### config.mk
export PLATFORM = ihp-sg13g2
export DESIGN_NAME = fetch_unit
export DESIGN_NICKNAME = d
export VERILOG_FILES = /design/src/rtl/fetch_unit.sv
export SDC_FILE = /design/constraint.sdc
export NUM_CORES = 1
export LEC_CHECK = 0
export BUFFER_PORTS_ARGS = -buffer_cell sg13g2_buf_4
export CORE_ASPECT_RATIO = 0.75
export CORE_MARGIN = 35
export CORE_UTILIZATION = 44
export DETAILED_ROUTE_END_ITERATION = 8
export MAX_ROUTING_LAYER = Metal4
export PLACE_DENSITY_LB_ADDON = 0.08
export RECOVER_POWER = 100
export SYNTH_ARGS = -nofsm -noshare
export SYNTH_HDL_FRONTEND = slang
export SYNTH_SLANG_ARGS = --single-unit
### constraint.sdc
create_clock -name clock -period 11.49 [get_ports clock]
set_input_delay 1.7235 -clock clock [delete_from_list [all_inputs] [get_ports clock]]
set_output_delay 1.7235 -clock clock [all_outputs]
set_load 0.01 [all_outputs]
### src/rtl/fetch_unit.sv
// Instruction fetch stage: fetch PC, imem addressing and a small prefetch FIFO toward decode.
// Optional performance counters are built when FETCH_PERF_EN is defined.
module fetch_unit #(
  parameter int unsigned ADDR_W   = 6,
  parameter int unsigned DEPTH    = 4,
  parameter logic [31:0] RESET_PC = 32'h0000_0000
) (
  input  logic              clock,
  input  logic              reset,
  output logic [ADDR_W-1:0] imem_addr,
  input  logic [31:0]       imem_data,
  input  logic              redirect,
  input  logic [31:0]       redirect_pc,
  output logic              out_valid,
  input  logic              out_ready,
  output logic [31:0]       out_instr,
  output logic [31:0]       out_pc
`ifdef FETCH_PERF_EN
  ,
  output logic [31:0]       fetch_count,
  output logic [15:0]       flush_count
`endif
);

  localparam int unsigned PTR_W = (DEPTH > 1) ? $clog2(DEPTH) : 1;
  localparam int unsigned CNT_W = PTR_W + 1;
  localparam logic [CNT_W-1:0] FULL_CNT = CNT_W'(DEPTH);

  if ((DEPTH < 2) || ((DEPTH & (DEPTH - 1)) != 0)) begin : g_depth_check
    $error("fetch_unit: DEPTH must be a power of 2 and >= 2");
  end

  logic [31:0]       fetch_pc_q, fetch_pc_d;
  logic [PTR_W-1:0]  rd_ptr_q, rd_ptr_d;
  logic [PTR_W-1:0]  wr_ptr_q, wr_ptr_d;
  logic [CNT_W-1:0]  count_q, count_d;
  logic [31:0]       instr_mem_q [DEPTH];
  logic [31:0]       pc_mem_q    [DEPTH];

  logic push;
  logic pop;
  logic full;

  // Low two bits of the redirect target are dropped on purpose.
  logic unused_redirect_lsbs;
  assign unused_redirect_lsbs = ^redirect_pc[1:0];

  assign imem_addr = fetch_pc_q[ADDR_W+1:2];
  assign full      = (count_q == FULL_CNT);
  assign out_valid = (count_q != '0);
  assign pop       = out_valid && out_ready;
  assign push      = !redirect && (!full || pop);

  always_comb begin
    fetch_pc_d = fetch_pc_q;
    rd_ptr_d   = rd_ptr_q;
    wr_ptr_d   = wr_ptr_q;
    count_d    = count_q;
    if (redirect) begin
      // The pop (if any) is honoured by decode; everything left is discarded.
      fetch_pc_d = {redirect_pc[31:2], 2'b00};
      rd_ptr_d   = '0;
      wr_ptr_d   = '0;
      count_d    = '0;
    end else begin
      if (push) begin
        fetch_pc_d = fetch_pc_q + 32'd4;
        wr_ptr_d   = wr_ptr_q + PTR_W'(1);
      end
      if (pop) begin
        rd_ptr_d = rd_ptr_q + PTR_W'(1);
      end
      count_d = count_q + CNT_W'(push) - CNT_W'(pop);
    end
  end

  always_ff @(posedge clock or posedge reset) begin
    if (reset) begin
      fetch_pc_q <= RESET_PC;
      rd_ptr_q   <= '0;
      wr_ptr_q   <= '0;
      count_q    <= '0;
    end else begin
      fetch_pc_q <= fetch_pc_d;
      rd_ptr_q   <= rd_ptr_d;
      wr_ptr_q   <= wr_ptr_d;
      count_q    <= count_d;
    end
  end

  always_ff @(posedge clock or posedge reset) begin
    if (reset) begin
      for (int unsigned i = 0; i < DEPTH; i++) begin
        instr_mem_q[i] <= '0;
        pc_mem_q[i]    <= '0;
      end
    end else if (push) begin
      instr_mem_q[wr_ptr_q] <= imem_data;
      pc_mem_q[wr_ptr_q]    <= fetch_pc_q;
    end
  end

  // Outputs come only from stored entries; zeroed when nothing is held.
  always_comb begin
    out_instr = '0;
    out_pc    = '0;
    if (out_valid) begin
      out_instr = instr_mem_q[rd_ptr_q];
      out_pc    = pc_mem_q[rd_ptr_q];
    end
  end

`ifdef FETCH_PERF_EN
  always_ff @(posedge clock or posedge reset) begin
    if (reset) begin
      fetch_count <= '0;
      flush_count <= '0;
    end else begin
      if (push) begin
        fetch_count <= fetch_count + 32'd1;
      end
      if (redirect && (flush_count != 16'hFFFF)) begin
        flush_count <= flush_count + 16'd1;
      end
    end
  end
`endif

endmodule

## After elaboration in Yosys (flattened, before gate mapping)

Cells that the tools add are included.

- ROM bits: 0
- Bits in latches: 0
- Logic and storage cells: 51
- Register bits after elaboration: 295
- Memory bits (writable): 0
- Memories kept: 0
- Output and inout port bits: 71

- Divide/modulo/power cells: 0
- Multiplexer cells: 19
- Shifts and indexed selects: 0
- $lt $le $gt $ge: 3
- Reduce and logical (&&, ||, !) cells: 9
- Equality and inequality tests: 1
- $mul: 0
- Add/sub/neg operators: 5
- Bitwise gates (word level): 2

Operators by type and width:

| cell | count |
|---|---|
| 32-bit two-way mux | 9 |
| 128-bit bitwise mux | 2 |
| 32-bit binary-select mux with 2-bit select | 2 |
| 32-bit demux with 2-bit select | 1 |
| 32-bit by 3-bit adder with 32-bit output (second input constant) | 1 |
| 2-bit two-way mux | 4 |
| 3-bit >= comparator (second input constant) | 2 |
| 2-bit NOT with 3-bit output | 2 |
| 2-bit by 1-bit adder with 2-bit output (second input constant) | 2 |
| 2-bit nonzero test | 2 |
| 3-bit by 1-bit adder with 3-bit output | 1 |
| 3-bit == test (second input constant) | 1 |
| 1-bit logical AND | 3 |
| 3-bit by 1-bit less-than comparator with 1-bit output (second input constant) | 1 |
| 3-bit two-way mux | 1 |
| 3-bit nonzero test | 1 |
| 3-bit by 1-bit subtractor with 3-bit output | 1 |
| 1-bit zero test | 2 |
| 1-bit logical OR | 1 |

## Depth between registers and ports, before layout

Gate-level depths: netlist (run 1).

- Depth in word-level cells: 7
- Gate-level depth with buffers: 8

## Worst setup path after synthesis (run 1)

OpenSTA, ideal clock, no wires.

- Kind: register to output
- From: register rd_ptr_q[1]
- To: output out_pc[10]
- Data required time: 9.767 ns
- Cell stages (with the launch flop): 5
- Data arrival time: 1.040 ns
- Setup slack: 8.726 ns
- Path buffers: 2
- Cell sequence: dfrbpq_1 -> buf_2 -> buf_1 -> mux4_1 -> nor2b_1

- Cells in the longest elaborated chain, start to end: 5

Ends and longest elaborated chain:

| element | line | text |
|---|---|---|
| start: declaration | 34 | `logic [PTR_W-1:0] rd_ptr_q, rd_ptr_d;` |
| start signal: assignment | 85 | `rd_ptr_q <= rd_ptr_d;` |
| 2-bit NOT with 3-bit output (implied by the code) | 109 | `out_pc = pc_mem_q[rd_ptr_q];` |
| 32-bit binary-select mux with 2-bit select | 109 |  |
| 32-bit two-way mux (implied by the code) (2 in series) | 109 |  |
| 32-bit two-way mux | 107 | `if (out_valid) begin` |
| end: declaration | 17 | `output logic [31:0] out_pc` |

No other way between the ends. The select of a mux whose other input is x is not followed.

## Final worst setup path (run 1)

- From: register rd_ptr_q[1]
- To: output out_pc[2]

Same word-level chain as after synthesis.

==> qor.csv, run 1 <==
stage,metric,value,unit
power_and_ir_drop,Leakage,1860,nW
final_layout,Layout area overhead,15.7,%
worst_setup_path,crit path launch type,flip-flop,
global_routing,initial antenna violation count,0,
worst_setup_path,CP top delay family,buffers and inverters,
logic_synthesis,top post-synthesis cells by area,"dfrbpq_1 58%, mux2_1 18%, mux4_1 9.8%",
floorplanning,Initial Util,44.6,%
routing,Iteration-0 DRC Markers,255,
global_routing,grt Metal2 use,13.8,%
logic_synthesis,Synth Register Bits,285,
global_routing,vias in the first global route,8921,
clocking,number of buffers created by CTS,45,
logic_synthesis,Ys Warns,1,
place,placed cell areas,0.0261,mm²
logic_synthesis,cells after synthesis,938,
clocking,clock sink count,285,
floorplanning,Core Area,0.0542,mm²
place,pre-CTS WS,7360,ps
sta,Max Freq,0.235,GHz
global_routing,largest net degree at the start of global routing,9,
global_routing,first-pass GRT wire length,67.2,mm
worst_setup_path,"Max stage delay cell, worst path",buf_1,
worst_setup_path,most frequent CP cell,buf_1,
routing,residual DRC count,0,
final_layout,Fillers,2819,
worst_setup_path,Worst Path Arrival,2540,ps
global_routing,GRT Metal4 Usage,0,%
min_path,hold path start,pc_mem_q[50],
place,Port-buffer cells,134,
worst_setup_path,"Max FO, Critical Path",8,
sta,skew final,7.74,ps
routing,wire per inst,38.8,µm
clocking,Worst-path clk slew,30,ps
power_and_ir_drop,peak supply drop,2640,µV
logic_synthesis,Post-synth top flop,dfrbpq_1,
power_and_ir_drop,Clock power frac,27.2,%
routing,post-route ant nets,0,
sta,"Hold Vio Cnt, Final",0,
sta,max-fanout violation count,0,
logic_synthesis,syn_area_per_cell,25.8,µm²
global_routing,GRT Max-Usage Layer,Metal2,
logic_synthesis,Netlist Area Pre-Place,0.0242,mm²
floorplanning,Rows,53,
worst_setup_path,reg2reg start,count_q[1],
logic_synthesis,Synth top area share,57.7,%
routing,total number of vias,7648,
min_path,Hold Crit Class,reg2reg,
power_and_ir_drop,Comb power frac,14.4,%
final_layout,final net count,1221,
logic_synthesis,cell taking the most area after synthesis,dfrbpq_1,
global_routing,routing usage on Metal3,11.2,%
floorplanning,Tapcells,0,
worst_setup_path,kind of critical path,reg2out,
global_routing,Total Routing Usage GR,8.57,%
power_and_ir_drop,Power Internal,2.61,mW
final_layout,Post-Route Utilization,51.6,%
run,max cap viols,0,
sta,final period utilization,37.1,%
logic_synthesis,cell with the most instances after synthesis,dfrbpq_1,
sta,setup TNS,0,ps
final_layout,post-route cell area,0.0280,mm²
routing,Routed WL,44.8,mm
sta,Worst slew margin,72.0,%
power_and_ir_drop,Flop pwr share,58.4,%
floorplanning,area of the die,0.0931,mm²
worst_setup_path,critical path endpoint category,primary output,
power_and_ir_drop,Pwr Density,113,mW/mm²
power_and_ir_drop,Sw Pwr,553,µW
final_layout,share of cells above drive strength 1,10.2,%
sta,worst slew pin tran,702,ps
worst_setup_path,critical path required time,9770,ps
worst_setup_path,crit-path cells,buf_1 -> buf_1 -> buf_1 -> buf_1 -> mux4_1 -> nor2b_1 -> dlygate4sd2_1,
clocking,# Post-CTS Setup Buffers,0,
sta,"Slew Viols, Final",0,
clocking,CTS root buffer,buf_8,
power_and_ir_drop,Switching Fraction,17.5,%
clocking,CTS tree,done,
sta,RSZ-0062 raised after global routing,no,
sta,Finish-stage setup viols,0,
clocking,Max H-tree Level,3,
clocking,CTS hold repair buffers,0,
final_layout,# diodes,0,
logic_synthesis,"Seq/Total Area, Yosys",57.7,%
place,routability congestion estimate,0.624,
floorplanning,height of the die,273,µm
worst_setup_path,Worst path max stage delay,400,ps
sta,Final WS setup,7230,ps
worst_setup_path,Crit path buffers/inverters,5,
global_routing,GR Overflow Total,0,
floorplanning,io pins,139,
sta,final hold slack,283,ps
routing,drt pass-1 iters,5,
sta,Period minus WS final,4260,ps
logic_synthesis,Post-synth top cells,"285 x dfrbpq_1, 243 x mux2_1, 68 x nor2b_1",
clocking,Worst-Skew Late Latency,310,ps
logic_synthesis,Cell variety after synth,29,
routing,number of vias per cell,6.62,
clocking,Clock Path Buffers,3,
worst_setup_path,CP Launch Point,rd_ptr_q[1],
floorplanning,chip width,341,µm
place,DP Wirelength,34.2,mm
clocking,PostCTS Resize Cnt,0,
outcome,outcome,finished clean,
-- worst register-to-register path: stages (launching register included) --
cell      delay, ps
dfrbpq_1        240
nor2_1           80
nand2_1         150
nand4_1         630
buf_1           300
buf_1           220
buf_1           220
buf_1           260
mux2_1          190
-- worst paths after layout --
kind / endpoint / slack [ps] / cells past startpoint
max in group asynchronous: pc_mem_q[107] / 7640 / 11
hold / removal: pc_mem_q[50] / 280 / 2
setup / recovery: out_pc[2] / 7230 / 7
min in group asynchronous: instr_mem_q[85] / 1880 / 2
hold reg to reg: pc_mem_q[50] / 280 / 2
setup reg to reg: pc_mem_q[34] / 9080 / 8
-- power groups by stage --
stage | sequential [mW] | clock (mW) | combinational [mW]
2_1_floorplan | 1.84 | 0 | 0.359
3_3_place_gp | 1.86 | 0 | 0.481
3_5_place_dp | 1.86 | 0 | 0.484
4_1_cts | 1.85 | 0.869 | 0.485
5_1_grt | 1.87 | 0.901 | 0.499
6_report | 1.85 | 0.861 | 0.456
-- per-stage QoR --
step                      std cells  power [mW]
after floorplan                 939        2.20
after global placement         1106        2.34
after detailed placement       1106        2.34
after CTS                      1156        3.20
after global routing           1156        3.27
final                          1156        3.16
-- sequential cells by signal, indices dropped and copies added (netlist names) --
register	count
count_q	3
fetch_pc_q	30
instr_mem_q	128
pc_mem_q	120
rd_ptr_q	2
wr_ptr_q	2
-- cell type report --
type	instances	area [µm²]	area share, %
sequential	285	14000	49.9
tie	2	14.5	0.0518
timing repair buffer	266	2770	9.87
clock buffer	50	2050	7.32
inverter	7	38.1	0.136
multi-input combinational	546	9180	32.8
-- logic make-up after synthesis --
logic type | synth area share, %
DFF | 57.7
AOI/OAI and AO/OA | 1.30
xor gates and xnor gates | 1.98
muxes | 28.3
buffers and inverters | 4.37
and+or+nand+nor | 6.36
other | 0.0300
-- layer usage --
layer	wire [µm]	up-vias
Metal1	-	4065
Metal2	22500	3575
Metal3	22200	8
Metal4	89	0
Metal5	0	-
-- cells in the final DEF (no fill, tap or decap) --
cell type	instances
buf_16	40
a21oi_1	2
buf_4	62
buf_1	151
dlygate4sd2_1	53
nor2_1	9
and3_1	3
and2_1	7
inv_1	7
nor4_2	1
mux2_1	243
xnor2_1	9
mux2_2	4
dfrbpq_1	285
xor2_1	24
tielo	2
nand2_1	42
or4_1	2
nor3_1	3
and3_2	1
nand4_1	21
and4_1	2
nor2b_1	68
buf_8	10
mux4_1	62
nand3_1	11
o21ai_1	32
Note: power is estimated with default switching activity, not from simulation.
==> run 2, diff against run 1 <==
==> constraint.sdc (replaced) <==
create_clock -name clock -period 3.9 [get_ports clock]
set_input_delay 0.585 -clock clock [delete_from_list [all_inputs] [get_ports clock]]
set_output_delay 0.585 -clock clock [all_outputs]
set_load 0.01 [all_outputs]
==> run 2 against run 1 <==
Wire length decreased by 0.99%; utilization is 0.054 points lower; design area fell by 0.10%; non-clock buffer count decreased by 1; clock power grew to 3.0 times the previous value; final cell count hardly changed.
==> qor.csv, run 2 (synthesis gave the netlist of run 1 again) <==
stage,metric,value,unit
clocking,Clock Path Buffers,3,
worst_setup_path,worst r2r path cells,6,
global_routing,GR Overflow Total,0,
worst_setup_path,CP Depth,6,
sta,skew final,7.30,ps
sta,Max Freq,0.348,GHz
worst_setup_path,Worst Path Arrival,2290,ps
floorplanning,Core Area,0.0542,mm²
routing,drt pass-1 iters,4,
final_layout,Layout area overhead,15.5,%
worst_setup_path,Worst path max stage delay,380,ps
final_layout,# diodes,0,
worst_setup_path,critical path required time,3310,ps
worst_setup_path,CP Launch Point,rd_ptr_q[0],
sta,"Hold Vio Cnt, Final",0,
routing,WL Metal2,22.6,mm
final_layout,most frequent cells in the layout,"285 x dfrbpq_1, 243 x mux2_1, 153 x buf_1, 68 x nor2b_1, 64 x buf_4",
outcome,outcome,finished clean,
place,DP Wirelength,33.6,mm
worst_setup_path,Crit path buffers/inverters,4,
worst_setup_path,crit path launch type,flip-flop,
final_layout,share of cells above drive strength 1,10.4,%
final_layout,"commonest non-fill, non-tap cell in the layout",dfrbpq_1,
worst_setup_path,"Max stage delay cell, worst path",buf_1,
clocking,# Post-CTS Setup Buffers,0,
final_layout,max FFs per register,128,
floorplanning,area of the die,0.0931,mm²
floorplanning,io pins,139,
power_and_ir_drop,Pwr Density,333,mW/mm²
power_and_ir_drop,Leakage,1860,nW
floorplanning,Initial Util,44.6,%
global_routing,Total Routing Usage GR,8.52,%
final_layout,Top reg by flops,instr_mem_q,
sta,setup TNS,0,ps
sta,"Slew Viols, Final",0,
clocking,Worst-Skew Late Latency,310,ps
routing,Metal3 wire len,21.6,mm
clocking,CTS hold repair buffers,0,
sta,final hold slack,283,ps
routing,Routed WL,44.4,mm
sta,max-fanout violation count,0,
floorplanning,Tapcells,0,
floorplanning,height of the die,273,µm
routing,Metal4 WL post-DR,80,µm
routing,Iteration-0 DRC Markers,283,
worst_setup_path,reg2reg setup slack,1840,ps
worst_setup_path,crit-path cells,buf_1 -> buf_1 -> buf_1 -> mux4_1 -> nor2b_1 -> dlygate4sd2_1,
sta,RSZ-0062 raised after global routing,no,
place,routability congestion estimate,0.624,
routing,number of vias per cell,6.64,
floorplanning,chip width,341,µm
clocking,Max H-tree Level,3,
worst_setup_path,"Max FO, Critical Path",8,
worst_setup_path,CP endpoint,out_instr[23],
place,Port-buffer cells,134,
worst_setup_path,critical path endpoint category,primary output,
power_and_ir_drop,peak supply drop,3780,µV
sta,worst slew pin tran,895,ps
sta,Period minus WS final,2870,ps
worst_setup_path,most frequent CP cell,buf_1,
clocking,CTS tree,done,
global_routing,initial antenna violation count,0,
final_layout,biggest regs,"instr_mem_q x128, pc_mem_q x120, fetch_pc_q x30",
routing,post-route ant nets,0,
global_routing,largest net degree at the start of global routing,9,
worst_setup_path,CP top delay family,buffers and inverters,
global_routing,vias in the first global route,8940,
routing,total number of vias,7664,
final_layout,Fillers,2808,
global_routing,first-pass GRT wire length,66.7,mm
run,max cap viols,0,
worst_setup_path,r2r endpoint,instr_mem_q[51],
worst_setup_path,reg2reg start,count_q[1],
sta,Finish-stage setup viols,0,
routing,wire per inst,38.4,µm
clocking,clock sink count,285,
final_layout,final net count,1220,
clocking,CTS root buffer,buf_8,
clocking,number of buffers created by CTS,45,
min_path,Hold Crit Class,reg2reg,
sta,Worst slew margin,64.3,%
sta,final period utilization,73.7,%
floorplanning,Rows,53,
worst_setup_path,kind of critical path,reg2out,
clocking,Worst-path clk slew,30,ps
clocking,PostCTS Resize Cnt,0,
routing,residual DRC count,0,
[run 2: cell types whose count changed in the layout (fill, tap and decap cells not counted), sizes merged]
cell         delta
buf             +4
dlygate4sd2     -5
[run 2: routing by layer]
| metal | vias up | global-route usage [%] | part of all wire (%) |
|---|---|---|---|
| Metal5 | - | - | 0 |
| Metal4 | 0 | 0 | 0.18 |
| Metal3 | 12 | 11.0 | 49 |
| Metal2 | 3596 | 13.9 | 51 |
| Metal1 | 4056 | - | - |
[run 2: worst min-delay path by stage]
stage | startpoint | slack, ps | to | cells past startpoint
after floorplan | pc_mem_q[50] | 260 | pc_mem_q[50] | 2
after global placement | pc_mem_q[50] | 280 | pc_mem_q[50] | 2
after detailed placement | pc_mem_q[18] | 280 | pc_mem_q[18] | 2
after CTS | pc_mem_q[18] | 280 | pc_mem_q[18] | 2
after global routing | pc_mem_q[18] | 310 | pc_mem_q[18] | 2
final | pc_mem_q[18] | 280 | pc_mem_q[18] | 2
[run 2: final cells by class]
type,instances,area [µm²],area share (%)
Timing Repair Buffer,265,2740,9.78
Multi-Input combinational cell,546,9180,32.8
Sequential cell,285,14000,49.9
Clock buffer,50,2050,7.33
Inverter,7,38.1,0.136
Tie cell,2,14.5,0.0519
[run 2: worst min-delay path, delay by kind of cell (launching register included)]
kind | cells | cell delay (ps)
AO/OA/AOI/OAI | 1 | 40
flip-flops | 1 | 170
AND/OR/NAND/NOR | 1 | 40
[run 2: where the power goes]
| part | internal, mW | switching, mW |
|---|---|---|
| registers | 5.12 | 0.312 |
| clock network | 1.67 | 0.868 |
| logic | 0.891 | 0.446 |
| total | 7.69 | 1.63 |
[run 2: metrics by stage]
step	util, %	instance area, µm²	total power, mW	worst slack [ps]	cells
final	51.6	28000	9.31	1030	1155
after global routing	51.6	28000	9.64	837	1155
after CTS	51.9	28200	9.43	1280	1155
after detailed placement	48.1	26100	6.89	1490	1105
after global placement	48.1	26100	6.89	1510	1105
after floorplan	-	24200	6.43	676	939
